## src/rtl/regfile_bist.sv

```systemverilog
// regfile_bist: self-test controller for the 8-entry register file.
// Writes an address-derived pattern to every entry, reads it back on both
// read ports (ra1 ascending, ra2 descending), and reports pass/fail, the
// first failing address and the total mismatch count.
// Optional macro REGFILE_BIST_INV_EN adds a second pass with the inverted
// pattern; without it only the normal pass runs.
//
// state   | meaning
// --------+-----------------------------------------------
// S_IDLE  | waiting for start; results held
// S_WRITE | writing pat(a) to entry a, one entry per cycle
// S_READ  | comparing rd1/rd2 against pat(ra1)/pat(ra2)
// S_DONE  | one-cycle done pulse, pass valid
module regfile_bist #(
  parameter int DEPTH = 8,
  parameter int AW    = 3,
  parameter int DW    = 8
) (
  input  logic          sys_clk,
  input  logic          sys_rst_n,
  input  logic          start,
  output logic          busy,
  output logic          done,
  output logic          pass,
  output logic [AW-1:0] err_addr,
  output logic [AW+2:0] err_cnt,
  output logic          we,
  output logic [AW-1:0] wa,
  output logic [DW-1:0] wd,
  output logic [AW-1:0] ra1,
  output logic [AW-1:0] ra2,
  input  logic [DW-1:0] rd1,
  input  logic [DW-1:0] rd2
);

  typedef enum logic [1:0] {S_IDLE, S_WRITE, S_READ, S_DONE} state_t;

  state_t        state;
  logic [AW-1:0] a;
  logic          inv;

  logic [AW-1:0] a_nxt;
  logic          last;
  logic          mis1;
  logic          mis2;
  logic [AW+2:0] cnt_nxt;

  // zero-extended address, optionally inverted
  function automatic logic [DW-1:0] pat(input logic [AW-1:0] x, input logic i);
    logic [DW-1:0] z;
    z = '0;
    z[AW-1:0] = x;
    return z ^ {DW{i}};
  endfunction

  // address step, last-entry detect and read-back comparison
  always_comb begin
    a_nxt   = a + 1'b1;
    last    = (a == AW'(DEPTH - 1));
    mis1    = (rd1 != pat(ra1, inv));
    mis2    = (rd2 != pat(ra2, inv));
    cnt_nxt = err_cnt + (AW+3)'(mis1) + (AW+3)'(mis2);
  end

  // sequencer with registered regfile drive and result outputs
  always_ff @(posedge sys_clk) begin
    if (!sys_rst_n) begin
      state    <= S_IDLE;
      a        <= '0;
      inv      <= 1'b0;
      busy     <= 1'b0;
      done     <= 1'b0;
      pass     <= 1'b0;
      err_addr <= '0;
      err_cnt  <= '0;
      we       <= 1'b0;
      wa       <= '0;
      wd       <= '0;
      ra1      <= '0;
      ra2      <= '0;
    end else begin
      case (state)
        S_IDLE: begin
          if (start) begin
            state    <= S_WRITE;
            busy     <= 1'b1;
            a        <= '0;
            inv      <= 1'b0;
            err_cnt  <= '0;
            err_addr <= '0;
            pass     <= 1'b0;
            we       <= 1'b1;
            wa       <= '0;
            wd       <= pat('0, 1'b0);
          end
        end
        S_WRITE: begin
          if (last) begin
            state <= S_READ;
            a     <= '0;
            we    <= 1'b0;
            ra1   <= '0;
            ra2   <= AW'(DEPTH - 1);
          end else begin
            a  <= a_nxt;
            wa <= a_nxt;
            wd <= pat(a_nxt, inv);
          end
        end
        S_READ: begin
          err_cnt <= cnt_nxt;
          // err_cnt still zero means this is the first mismatch of the run
          if (err_cnt == '0 && (mis1 || mis2))
            err_addr <= mis1 ? ra1 : ra2;
          if (last) begin
`ifdef REGFILE_BIST_INV_EN
            if (!inv) begin
              state <= S_WRITE;
              inv   <= 1'b1;
              a     <= '0;
              we    <= 1'b1;
              wa    <= '0;
              wd    <= pat('0, 1'b1);
            end else begin
              state <= S_DONE;
              done  <= 1'b1;
              pass  <= (cnt_nxt == '0);
            end
`else
            state <= S_DONE;
            done  <= 1'b1;
            pass  <= (cnt_nxt == '0);
`endif
          end else begin
            a   <= a_nxt;
            ra1 <= a_nxt;
            ra2 <= ~a_nxt;
          end
        end
        S_DONE: begin
          state <= S_IDLE;
          done  <= 1'b0;
          busy  <= 1'b0;
        end
        default: state <= S_IDLE;
      endcase
    end
  end

endmodule

```

## config.mk

```make
export PLATFORM = ihp-sg13g2
export DESIGN_NAME = regfile_bist
export DESIGN_NICKNAME = d
export VERILOG_FILES = /design/src/rtl/regfile_bist.sv
export SDC_FILE = /design/constraint.sdc
export NUM_CORES = 1
export LEC_CHECK = 0
export ABC_AREA = 1
export BUFFER_PORTS_ARGS = -buffer_cell sg13g2_buf_4
export CAP_MARGIN = 40
export CORE_MARGIN = 25
export CORE_UTILIZATION = 45
export DETAILED_ROUTE_END_ITERATION = 6
export PLACE_DENSITY = 0.69
export REMOVE_ABC_BUFFERS = 1
export SLEW_MARGIN = 20
export SYNTH_ARGS = -nofsm -noshare
export SYNTH_HDL_FRONTEND = slang
export SYNTH_SLANG_ARGS = --single-unit
```

## constraint.sdc

```tcl
create_clock -name sys_clk -period 1.62 [get_ports sys_clk]
set_input_delay 0.324 -clock sys_clk [delete_from_list [all_inputs] [get_ports sys_clk]]
set_output_delay 0.324 -clock sys_clk [all_outputs]
set_load 0.02 [all_outputs]
```

==> out/qor.csv, run 1 <==
metric,value,unit
die-width,132,um
worst_slew_pin_slew,244,ps
detailedRoute.firstIterationViolations,70,
htreeDepth,2,
num_vias,1486,
well_tap_count,0,
synth_top_flop_cell,sg13g2_dfrbpq_1,
layout.nets,318,
core_area,6440,sq um
timing.setup.critical_path_class,flip-flop to flip-flop,
cts_buffer_depth,2,
clkSinkCount,27,
floorplan.initialDensity,46.5,%
critical-path-top-cell-by-count,sg13g2_nand2_2,
path_cells,"inv_2, nand2_1, nand2_2, nor3_2, nand3_1, a21oi_2, xnor2_1, nand2_2, nor2_2, nand2_2, nor2_2, nand2_2, a21oi_2",
synth_largest_area_cell,sg13g2_dfrbpq_1,
worst_ep_required_time,1700,ps
number_of_maximum_capacitance_constraint_violations,0,
dr.pass1.iters,4,
worst-endpoint-arrival,1450,ps
timing.slew.headroom,90.3,%
run_status,"complete, no violations",
syn-mean-instance-area,13.4,sq um
grt_most_used_layer,Metal2,
ctsRootBufferMaster,sg13g2_buf_4,
grt_remaining_overflow,0,
hold_class,input pin to flip-flop,
cp_slowest_cell,sg13g2_dfrbpq_1,
synthesis.area,2990,sq um
synth.yosys.warnings,1,
ant_nets,0,
grtUsageTotal,4.97,%
maximum_number_of_pins_on_one_net_before_global_route_repair,9,
number_of_max_fanout_violations_in_the_final_report,0,
seqCellArea,1320,sq um
drt_drc_violations_left,0,
placementRows,21,
tritoncts,done,
setup_total_negative_slack,0,ps
worst_setup_path_start_kind,flip-flop,
synth_top_cells_by_count,"sg13g2_nand2_1, sg13g2_dfrbpq_1, sg13g2_a21oi_1",
worstSkewPairLatency,200,ps
netlist-cell-type-count,27,
post_cts_resize_count,0,
layout-drive-gt1-share,23.8,%
power_density_of_the_placed_cells,335,nW/um^2
multiInputGateArea,1400,sq um
synthTopCellsByArea,"sg13g2_dfrbpq_1, sg13g2_nand2_1, sg13g2_a21oi_1",
layout_area_growth_over_synthesis,29.0,%
grt_antenna_before_repair,0,
globalRoutemetal3Util,8.50,%
synth_largest_type_area_fraction,44.2,%
ctsHoldBuffers,0,
synthCells,224,
ys_seq_area_share,44.2,%
grt.metal4_usage,0.0528,%
globalRoutemetal2Util,11.7,%
cts-buffers-inserted,5,
antennaDiodeCount,0,
final_min_period_over_clock_period,84.6,%
clock.fmax,729,MHz
detail_route.wl_per_cell,19.7,um
viasPerCell,4.99,
timing_max_transition_violations_final,0,
fillCellCount,369,
final_replace_weighted_congestion,0.531,
post_layout_nonfiller_instances,298,
grt_pass1_vias,1588,
report.final.setup_viol,0,
final.setup_skew,6.83,ps
global_route_wire_length_before_repair,9.69,mm
synthMostInstantiatedCell,sg13g2_nand2_1,
final_period_minus_worst_setup_slack,1370,ps
worstSetupEndpointType,flip-flop,
port_buffers,43,
final_hold_viol_count,0,
die_area,17300,sq um
top_level_ports,49,
rsz0062_at_grt,no,
dp_hpwl,5.03,mm
timing.critical_path.fanout_max,5,
leakage,0.178,uW
post_placement_cell_count,292,
clock_transition_at_the_registers_of_the_reported_paths,50,ps
die_h,132,um
irDropWorstVdd,3010,uV
cp_max_stage_delay,260,ps
post-cts-setup-buffers,0,
synth_seq_cells,27,
postRouteWirelength,5.87,mm
per-layer routing:
layer   up-vias  wire [um]
Metal5        -          0
Metal4        0         78
Metal3       17       2810
Metal2      627       2980
Metal1      842          -
power by group:
group	switching, uW	total, uW	internal, uW
registers	6.40	922	916
logic	66.6	117	50.4
clock network	138	255	116
total	211	1290	1080
flip-flops by register name, indices dropped and copies added (netlist names):
signal,flops
err_cnt,6
a,3
err_addr,3
ra1,3
ra2,3
wd,3
state,2
busy,1
done,1
pass,1
we,1
through the flow:
step | utilization (%) | setup WS [ps] | hold WS [ps] | total power [uW] | cell area (sq um)
2_1_floorplan | - | 203 | 278 | 995 | 3120
3_3_place_gp | 58.8 | 120 | 291 | 1050 | 3780
3_5_place_dp | 58.8 | 121 | 297 | 1050 | 3780
4_1_cts | 60.0 | 250 | 288 | 1310 | 3860
5_1_grt | 60.0 | 97.4 | 278 | 1350 | 3860
6_report | 60.0 | 249 | 298 | 1290 | 3860
placed cells by master (no fill, tap or decap):
cell type	count
sg13g2_tiehi	27
sg13g2_nor2b_2	1
sg13g2_buf_1	6
sg13g2_a221oi_1	1
sg13g2_xor2_1	3
sg13g2_dfrbpq_1	27
sg13g2_buf_4	48
sg13g2_a21oi_2	2
sg13g2_inv_2	4
sg13g2_nand3_1	7
sg13g2_nand2_2	8
sg13g2_and2_1	1
sg13g2_tielo	5
sg13g2_inv_1	26
sg13g2_nor2_1	25
sg13g2_xnor2_1	5
sg13g2_nor3_1	3
sg13g2_nand2b_1	3
sg13g2_a22oi_1	2
sg13g2_a21oi_1	26
sg13g2_o21ai_1	12
sg13g2_nor2b_1	4
sg13g2_nand2_1	43
sg13g2_nor3_2	3
sg13g2_nor4_1	1
sg13g2_nor2_2	5
final timing paths:
check | from | endpoint | slack [ps] | depth (start not counted)
worst min-delay path | sys_rst_n | err_addr[0] | 300 | 3
worst min register to register | we | we | 310 | 2
worst max-delay path | ra2[2] | pass | 250 | 13
worst max register to register | ra2[2] | pass | 250 | 13
layout make-up:
class	count	share of cell area [%]
clock inverter	1	0.141
inverter	29	4.27
sequential	27	34.2
multi-input combinational	155	36.2
clock buffer	5	1.88
tie	32	6.01
timing repair buffer	49	17.3
logic make-up (layout without fill, tap and decap cells):
group | after synthesis | count (layout) | share of synthesized area (%)
AO/OA/AOI/OAI | 43 | 43 | 13.7
flip-flops | 27 | 27 | 44.2
other | 2 | 32 | 0.485
XOR/XNOR | 8 | 8 | 3.88
buffers and inverters | 40 | 84 | 8.67
AND/OR/NAND/NOR | 104 | 104 | 29.1
worst max-delay path: cells and delay by family (launching register included):
kind | cells | cell delay [ps]
AND/OR/NAND/NOR | 9 | 630
flip-flops | 1 | 260
AO/OA/AOI/OAI | 2 | 190
XOR/XNOR | 1 | 130
buffers and inverters | 1 | 50
(Power assumes the default switching activity.)
==> run 2: changes to the inputs <==
--- a/config.mk
+++ b/config.mk
@@ -11,7 +11,7 @@
 export CORE_MARGIN = 25
 export CORE_UTILIZATION = 45
 export DETAILED_ROUTE_END_ITERATION = 6
-export PLACE_DENSITY = 0.69
+export PLACE_DENSITY = 0.72
 export REMOVE_ABC_BUFFERS = 1
 export SLEW_MARGIN = 20
 export SYNTH_ARGS = -nofsm -noshare
==> constraint.sdc (replaced) <==
create_clock -name sys_clk -period 1.1 [get_ports sys_clk]
set_input_delay 0.22 -clock sys_clk [delete_from_list [all_inputs] [get_ports sys_clk]]
set_output_delay 0.22 -clock sys_clk [all_outputs]
set_load 0.02 [all_outputs]
==> run 2 against run 1 <==
The run now ends with setup timing unresolved. Clock skew increased by 1.2 ps. Hold slack got worse by 88 ps. Non-clock buffer count increased by 52. Design area increased by 12%. Final cell count increased by 17%. Via count increased by 15%. Clock-buffer cell count unchanged. First-iteration DRC count decreased by 29%. Sequential power increased by 48%. Combinational power increased by 67%. Critical endpoint unchanged.
==> out/qor.csv, run 2 (synthesis results as in run 1) <==
metric,value,unit
run_status,finished with violations,
failed_checks,setup timing,
well_tap_count,0,
antennaDiodeCount,0,
r2r_end,pass,
worst_path_dominant_cell_family,simple AND/OR/NAND/NOR gates,
grtUsageTotal,5.33,%
timing.slew.headroom,92.7,%
dp_hpwl,5.60,mm
timing.critical_path.fanout_max,3,
post_placement_cell_count,332,
layout.nets,370,
grt_antenna_before_repair,0,
placementRows,21,
detail_route.wl_per_cell,19.3,um
hold_class,input pin to flip-flop,
grt_remaining_overflow,0,
post_layout_nonfiller_instances,350,
number_of_buffers_and_inverters_on_the_critical_path,2,
detailedRoute.firstIterationViolations,50,
grt_most_used_layer,Metal2,
ant_nets,0,
path_cells,"inv_2, nand2_2, nand2_2, nor3_2, buf_1, nand2_1, nand2_1, nand2_1, nand2_2, nand2_2, nor2_2, nand2_2, nor2_2, nand2_2, nor2_2, nand2_2, a21oi_2",
irDropWorstVdd,6930,uV
layout_area_growth_over_synthesis,45.0,%
grt_pass1_vias,1763,
global_route_wire_length_before_repair,10.6,mm
final.setup.worst_slack,-213,ps
port_buffers,43,
clkSinkCount,27,
timing.reg2reg.worst_path_depth,17,
core_area,6440,sq um
place_worst_setup_slack,-281,ps
fin_worst_hold_slack,211,ps
final_hold_viol_count,0,
htreeDepth,2,
final_replace_weighted_congestion,0.521,
die_area,17300,sq um
number_of_maximum_capacitance_constraint_violations,0,
worst_slew_pin_slew,182,ps
dr.pass1.iters,4,
viasPerCell,4.87,
path_depth,17,
worst_ep_required_time,1180,ps
fillCellCount,370,
cts_buffer_depth,2,
postRouteWirelength,6.77,mm
cp_slowest_cell,sg13g2_dfrbpq_2,
worst-endpoint-arrival,1390,ps
globalRoutemetal2Util,13.6,%
top_level_ports,49,
num_vias,1704,
maximum_number_of_pins_on_one_net_before_global_route_repair,9,
die_h,132,um
globalRoutemetal3Util,8.25,%
leakage,0.151,uW
report.final.setup_viol,10,
r2r_slack,-210,ps
largest_register,err_cnt,
grt.metal4_usage,0.132,%
worstSkewPairLatency,200,ps
hold_depth,3,
timing.setup.critical_path_class,flip-flop to flip-flop,
critical-path-top-cell-by-count,sg13g2_nand2_2,
layout.cells.most_common,sg13g2_buf_1,
timing.hold.worst_endpoint,err_addr[1],
cp_max_stage_delay,200,ps
clock_transition_at_the_registers_of_the_reported_paths,50,ps
number_of_flip_flops_in_the_largest_register,6,
drt_drc_violations_left,0,
die-width,132,um
ctsRootBufferMaster,sg13g2_buf_4,
tritoncts,done,
cts-buffers-inserted,5,
hold_path_startpoint,sys_rst_n,
timing.rr.start,ra2[0],
layout-drive-gt1-share,29.4,%
final_min_period_over_clock_period,119,%
layout.cells.most_common_list,"sg13g2_buf_1, sg13g2_buf_4, sg13g2_nand2_1",
timing_max_transition_violations_final,0,
number_of_max_fanout_violations_in_the_final_report,0,
clock.fmax,761,MHz
ctsHoldBuffers,0,
final.setup_skew,8.03,ps
worst_setup_path_start_kind,flip-flop,
rsz0062_at_grt,yes,
power_density_of_the_placed_cells,444,nW/um^2
floorplan.initialDensity,46.5,%
worstSetupEndpointType,flip-flop,
final_period_minus_worst_setup_slack,1310,ps
run 2: cell type report:
type | count | area (sq um) | area share (%)
clock buffers | 5 | 72.6 | 1.67
multi-input cells | 155 | 1470 | 33.9
tie cells | 32 | 232 | 5.35
inverters | 29 | 171 | 3.93
repair buffers | 101 | 1060 | 24.4
flip-flops and latches | 27 | 1330 | 30.6
clock inverters | 1 | 5.44 | 0.125
run 2: repair_timing:
item / 4_1_cts / 5_1_grt
setup buffers: 9 / 5
pin swaps: 11 / 13
endpoints found under the setup margin: 10 / 16
resized for setup: 15 / 17
run 2: worst reg2reg max path: cells and delay by family (launching register included):
kind | cells | stage delay (ps)
AOI/OAI and AO/OA | 1 | 50
buffers and inverters | 2 | 130
DFF | 1 | 200
and+or+nand+nor | 14 | 810
run 2: through the flow:
stage	power (uW)	setup TNS [ps]	instance area, sq um	util, %
after floorplan	1470	-1350	3120	-
final	1930	-1250	4340	67.4
after detailed placement	1560	-2260	4080	63.3
after global routing	2000	-2430	4340	67.4
after global placement	1560	-2110	4080	63.3
after CTS	1940	-1050	4250	66.0
run 2: worst max path at each step:
stage           start           to
3_5_place_dp   rd1[7]  err_addr[2]
4_1_cts        ra2[2]         pass
3_3_place_gp   rd2[7]         pass
6_report       ra2[0]         pass
2_1_floorplan  ra1[2]         pass
5_1_grt        ra2[0]         pass
run 2: power by group:
group | switching [uW] | internal (uW)
clock | 205 | 171
sequential | 8.60 | 1350
combinational | 110 | 84.4
run 2: per-layer routing:
layer | vias to the layer above | wire, um
Metal1 | 946 | -
Metal2 | 730 | 3720
Metal3 | 28 | 2890
Metal4 | 0 | 162
Metal5 | - | 0
==> run 3: changes to the inputs <==
--- a/config.mk
+++ b/config.mk
@@ -7,7 +7,7 @@
 export LEC_CHECK = 0
 export ABC_AREA = 1
 export BUFFER_PORTS_ARGS = -buffer_cell sg13g2_buf_4
-export CAP_MARGIN = 40
+export CORE_ASPECT_RATIO = 0.7
 export CORE_MARGIN = 25
 export CORE_UTILIZATION = 45
 export DETAILED_ROUTE_END_ITERATION = 6
==> run 3 against run 2 <==
The run still ends with setup timing unresolved. Clock-buffer cell count unchanged. Via count fell by 1.2%. Register-to-register slack got worse by 30 ps. Flip-flop and latch count is the same. Clock power increased by 1%. Critical path type unchanged.
==> out/qor.csv, run 3 (synthesis results as in run 1) <==
metric,value,unit
drt_drc_violations_left,0,
place_worst_setup_slack,-324,ps
fillCellCount,326,
final_period_minus_worst_setup_slack,1350,ps
num_vias,1684,
layout-drive-gt1-share,28.1,%
clkSinkCount,27,
placementRows,17,
timing.critical_path.fanout_max,3,
final.setup.worst_slack,-245,ps
die_area,17400,sq um
htreeDepth,2,
wirelength_metal2,3.67,mm
layout.nets,369,
global_route_wire_length_before_repair,11.0,mm
ant_nets,0,
worst_path_dominant_cell_family,simple AND/OR/NAND/NOR gates,
dp_hpwl,5.81,mm
ctsHoldBuffers,0,
power.internal,1600,uW
cts-buffers-inserted,5,
cp_slowest_cell,sg13g2_dfrbpq_2,
antennaDiodeCount,0,
layout.cells.most_common_list,"sg13g2_buf_1, sg13g2_buf_4, sg13g2_nand2_1",
postRouteWirelength,6.95,mm
hold_class,input pin to flip-flop,
number_of_buffers_and_inverters_on_the_critical_path,1,
timing.setup.critical_path_class,flip-flop to flip-flop,
critical-path-top-cell-by-count,sg13g2_nor2_2,
maximum_number_of_pins_on_one_net_before_global_route_repair,9,
viasPerCell,4.83,
worstSetupEndpointType,flip-flop,
share_seq_of_total_power,70.2,%
path_cells,"buf_8, xor2_1, nor2_1, nand2_1, nor2_2, nor2_2, a21oi_2, nor3_2, nand2_2, xnor2_1, nor2_2, nand2_2, a21oi_2",
core_area,6230,sq um
p_comb_share,10.1,%
well_tap_count,0,
detailedRoute.firstIterationViolations,70,
number_of_max_fanout_violations_in_the_final_report,0,
run_status,finished with violations,
worst_setup_path_start_kind,flip-flop,
cp_max_stage_delay,220,ps
grt_antenna_before_repair,0,
layout_area_growth_over_synthesis,45.2,%
rsz0062_at_grt,yes,
pwr-share-clk,19.7,%
port_buffers,43,
largest_register,err_cnt,
final_replace_weighted_congestion,0.518,
clock_transition_at_the_registers_of_the_reported_paths,50,ps
routed-wl-metal4,76,um
worstSkewPairLatency,190,ps
clock.fmax,743,MHz
die-width,147,um
metal3RoutedLength,3.19,mm
post_layout_nonfiller_instances,349,
floorplan.initialDensity,48.0,%
cts_buffer_depth,2,
number_of_flip_flops_in_the_largest_register,6,
grtUsageTotal,5.58,%
worst_slew_pin_slew,176,ps
failed_checks,setup timing,
final_hold_viol_count,0,
die_h,118,um
worst_ep_required_time,1170,ps
layout.core_utilization,69.7,%
power_density_of_the_placed_cells,445,nW/um^2
ctsRootBufferMaster,sg13g2_buf_4,
timing.slew.headroom,93.0,%
report.final.setup_viol,10,
number_of_maximum_capacitance_constraint_violations,0,
detail_route.wl_per_cell,19.9,um
top_level_ports,49,
post_placement_cell_count,331,
irDropWorstVdd,6850,uV
tritoncts,done,
grt_pass1_vias,1799,
layout.cells.most_common,sg13g2_buf_1,
worst-endpoint-arrival,1420,ps
dr.pass1.iters,4,
power.switching_fraction,17.1,%
final.setup_skew,1.82,ps
grt_remaining_overflow,0,
leakage,0.141,uW
netSwitchingPower,331,uW
timing_max_transition_violations_final,0,
final_min_period_over_clock_period,122,%
[run 3: cell types whose count changed in the layout (fill, tap and decap cells not counted), moves of 2 or more]
| cell | delta |
|---|---|
| sg13g2_nand2_2 | +2 |
| sg13g2_nand2_1 | -2 |
| sg13g2_a21oi_2 | -2 |
| sg13g2_nor2b_1 | +2 |
| sg13g2_buf_2 | -4 |
| sg13g2_inv_2 | -2 |
| sg13g2_inv_1 | +2 |
| sg13g2_a21oi_1 | +2 |
| sg13g2_nor2b_2 | -2 |
[run 3: final cells by class]
type	instances	area [sq um]	area share, %
multi-input cells	155	1470	33.9
flip-flops and latches	27	1330	30.6
repair buffers	100	1070	24.6
tie cells	32	232	5.34
inverters	29	167	3.84
clock buffers	5	72.6	1.67
clock inverters	1	5.44	0.125
[run 3: layer usage]
metal   global-route usage [%]  part of all wire [%]  vias to the layer above
Metal1                       -                     -                      945
Metal2                    13.2                    53                      724
Metal3                    9.51                    46                       13
Metal4                       0                   1.1                        2
Metal5                       0                  0.14                        -
[run 3: power groups by stage]
stage / sequential [uW] / clock [uW] / combinational, uW
floorplan: 1390 / 0 / 80.2
global route: 1360 / 421 / 218
detailed placement: 1380 / 0 / 188
CTS: 1360 / 387 / 192
global placement: 1380 / 0 / 184
finish: 1360 / 381 / 196
[run 3: timing repair]
item / 4_1_cts / 5_1_grt
pin swaps: 9 / 10
endpoints found under the hold margin: 0 / 0
setup endpoints to repair: 10 / 18
setup buffers: 10 / 2
gates resized for setup: 13 / 12
[run 3: worst paths after layout]
kind | startpoint | endpoint | slack (ps) | depth (start not counted)
setup / recovery | ra2[2] | pass | -250 | 13
hold / removal | sys_rst_n | err_addr[0] | 200 | 3
setup reg to reg | ra2[2] | pass | -250 | 13
hold reg to reg | err_addr[2] | err_addr[2] | 310 | 2
[run 3: stage by stage]
| step | total power (uW) | hold slack (ps) | TNS (ps) | cell area, sq um |
|---|---|---|---|---|
| final | 1930 | 204 | -1560 | 4350 |
| after floorplan | 1470 | 278 | -1350 | 3120 |
| after detailed placement | 1560 | 296 | -2230 | 4070 |
| after global routing | 2000 | 201 | -2620 | 4350 |
| after CTS | 1940 | 199 | -1220 | 4290 |
| after global placement | 1560 | 289 | -1930 | 4070 |
[run 3: worst min-delay path, stage by stage]
cell and delay [ps]:
sg13g2_buf_4 80, sg13g2_o21ai_1 40, sg13g2_a21oi_1 30
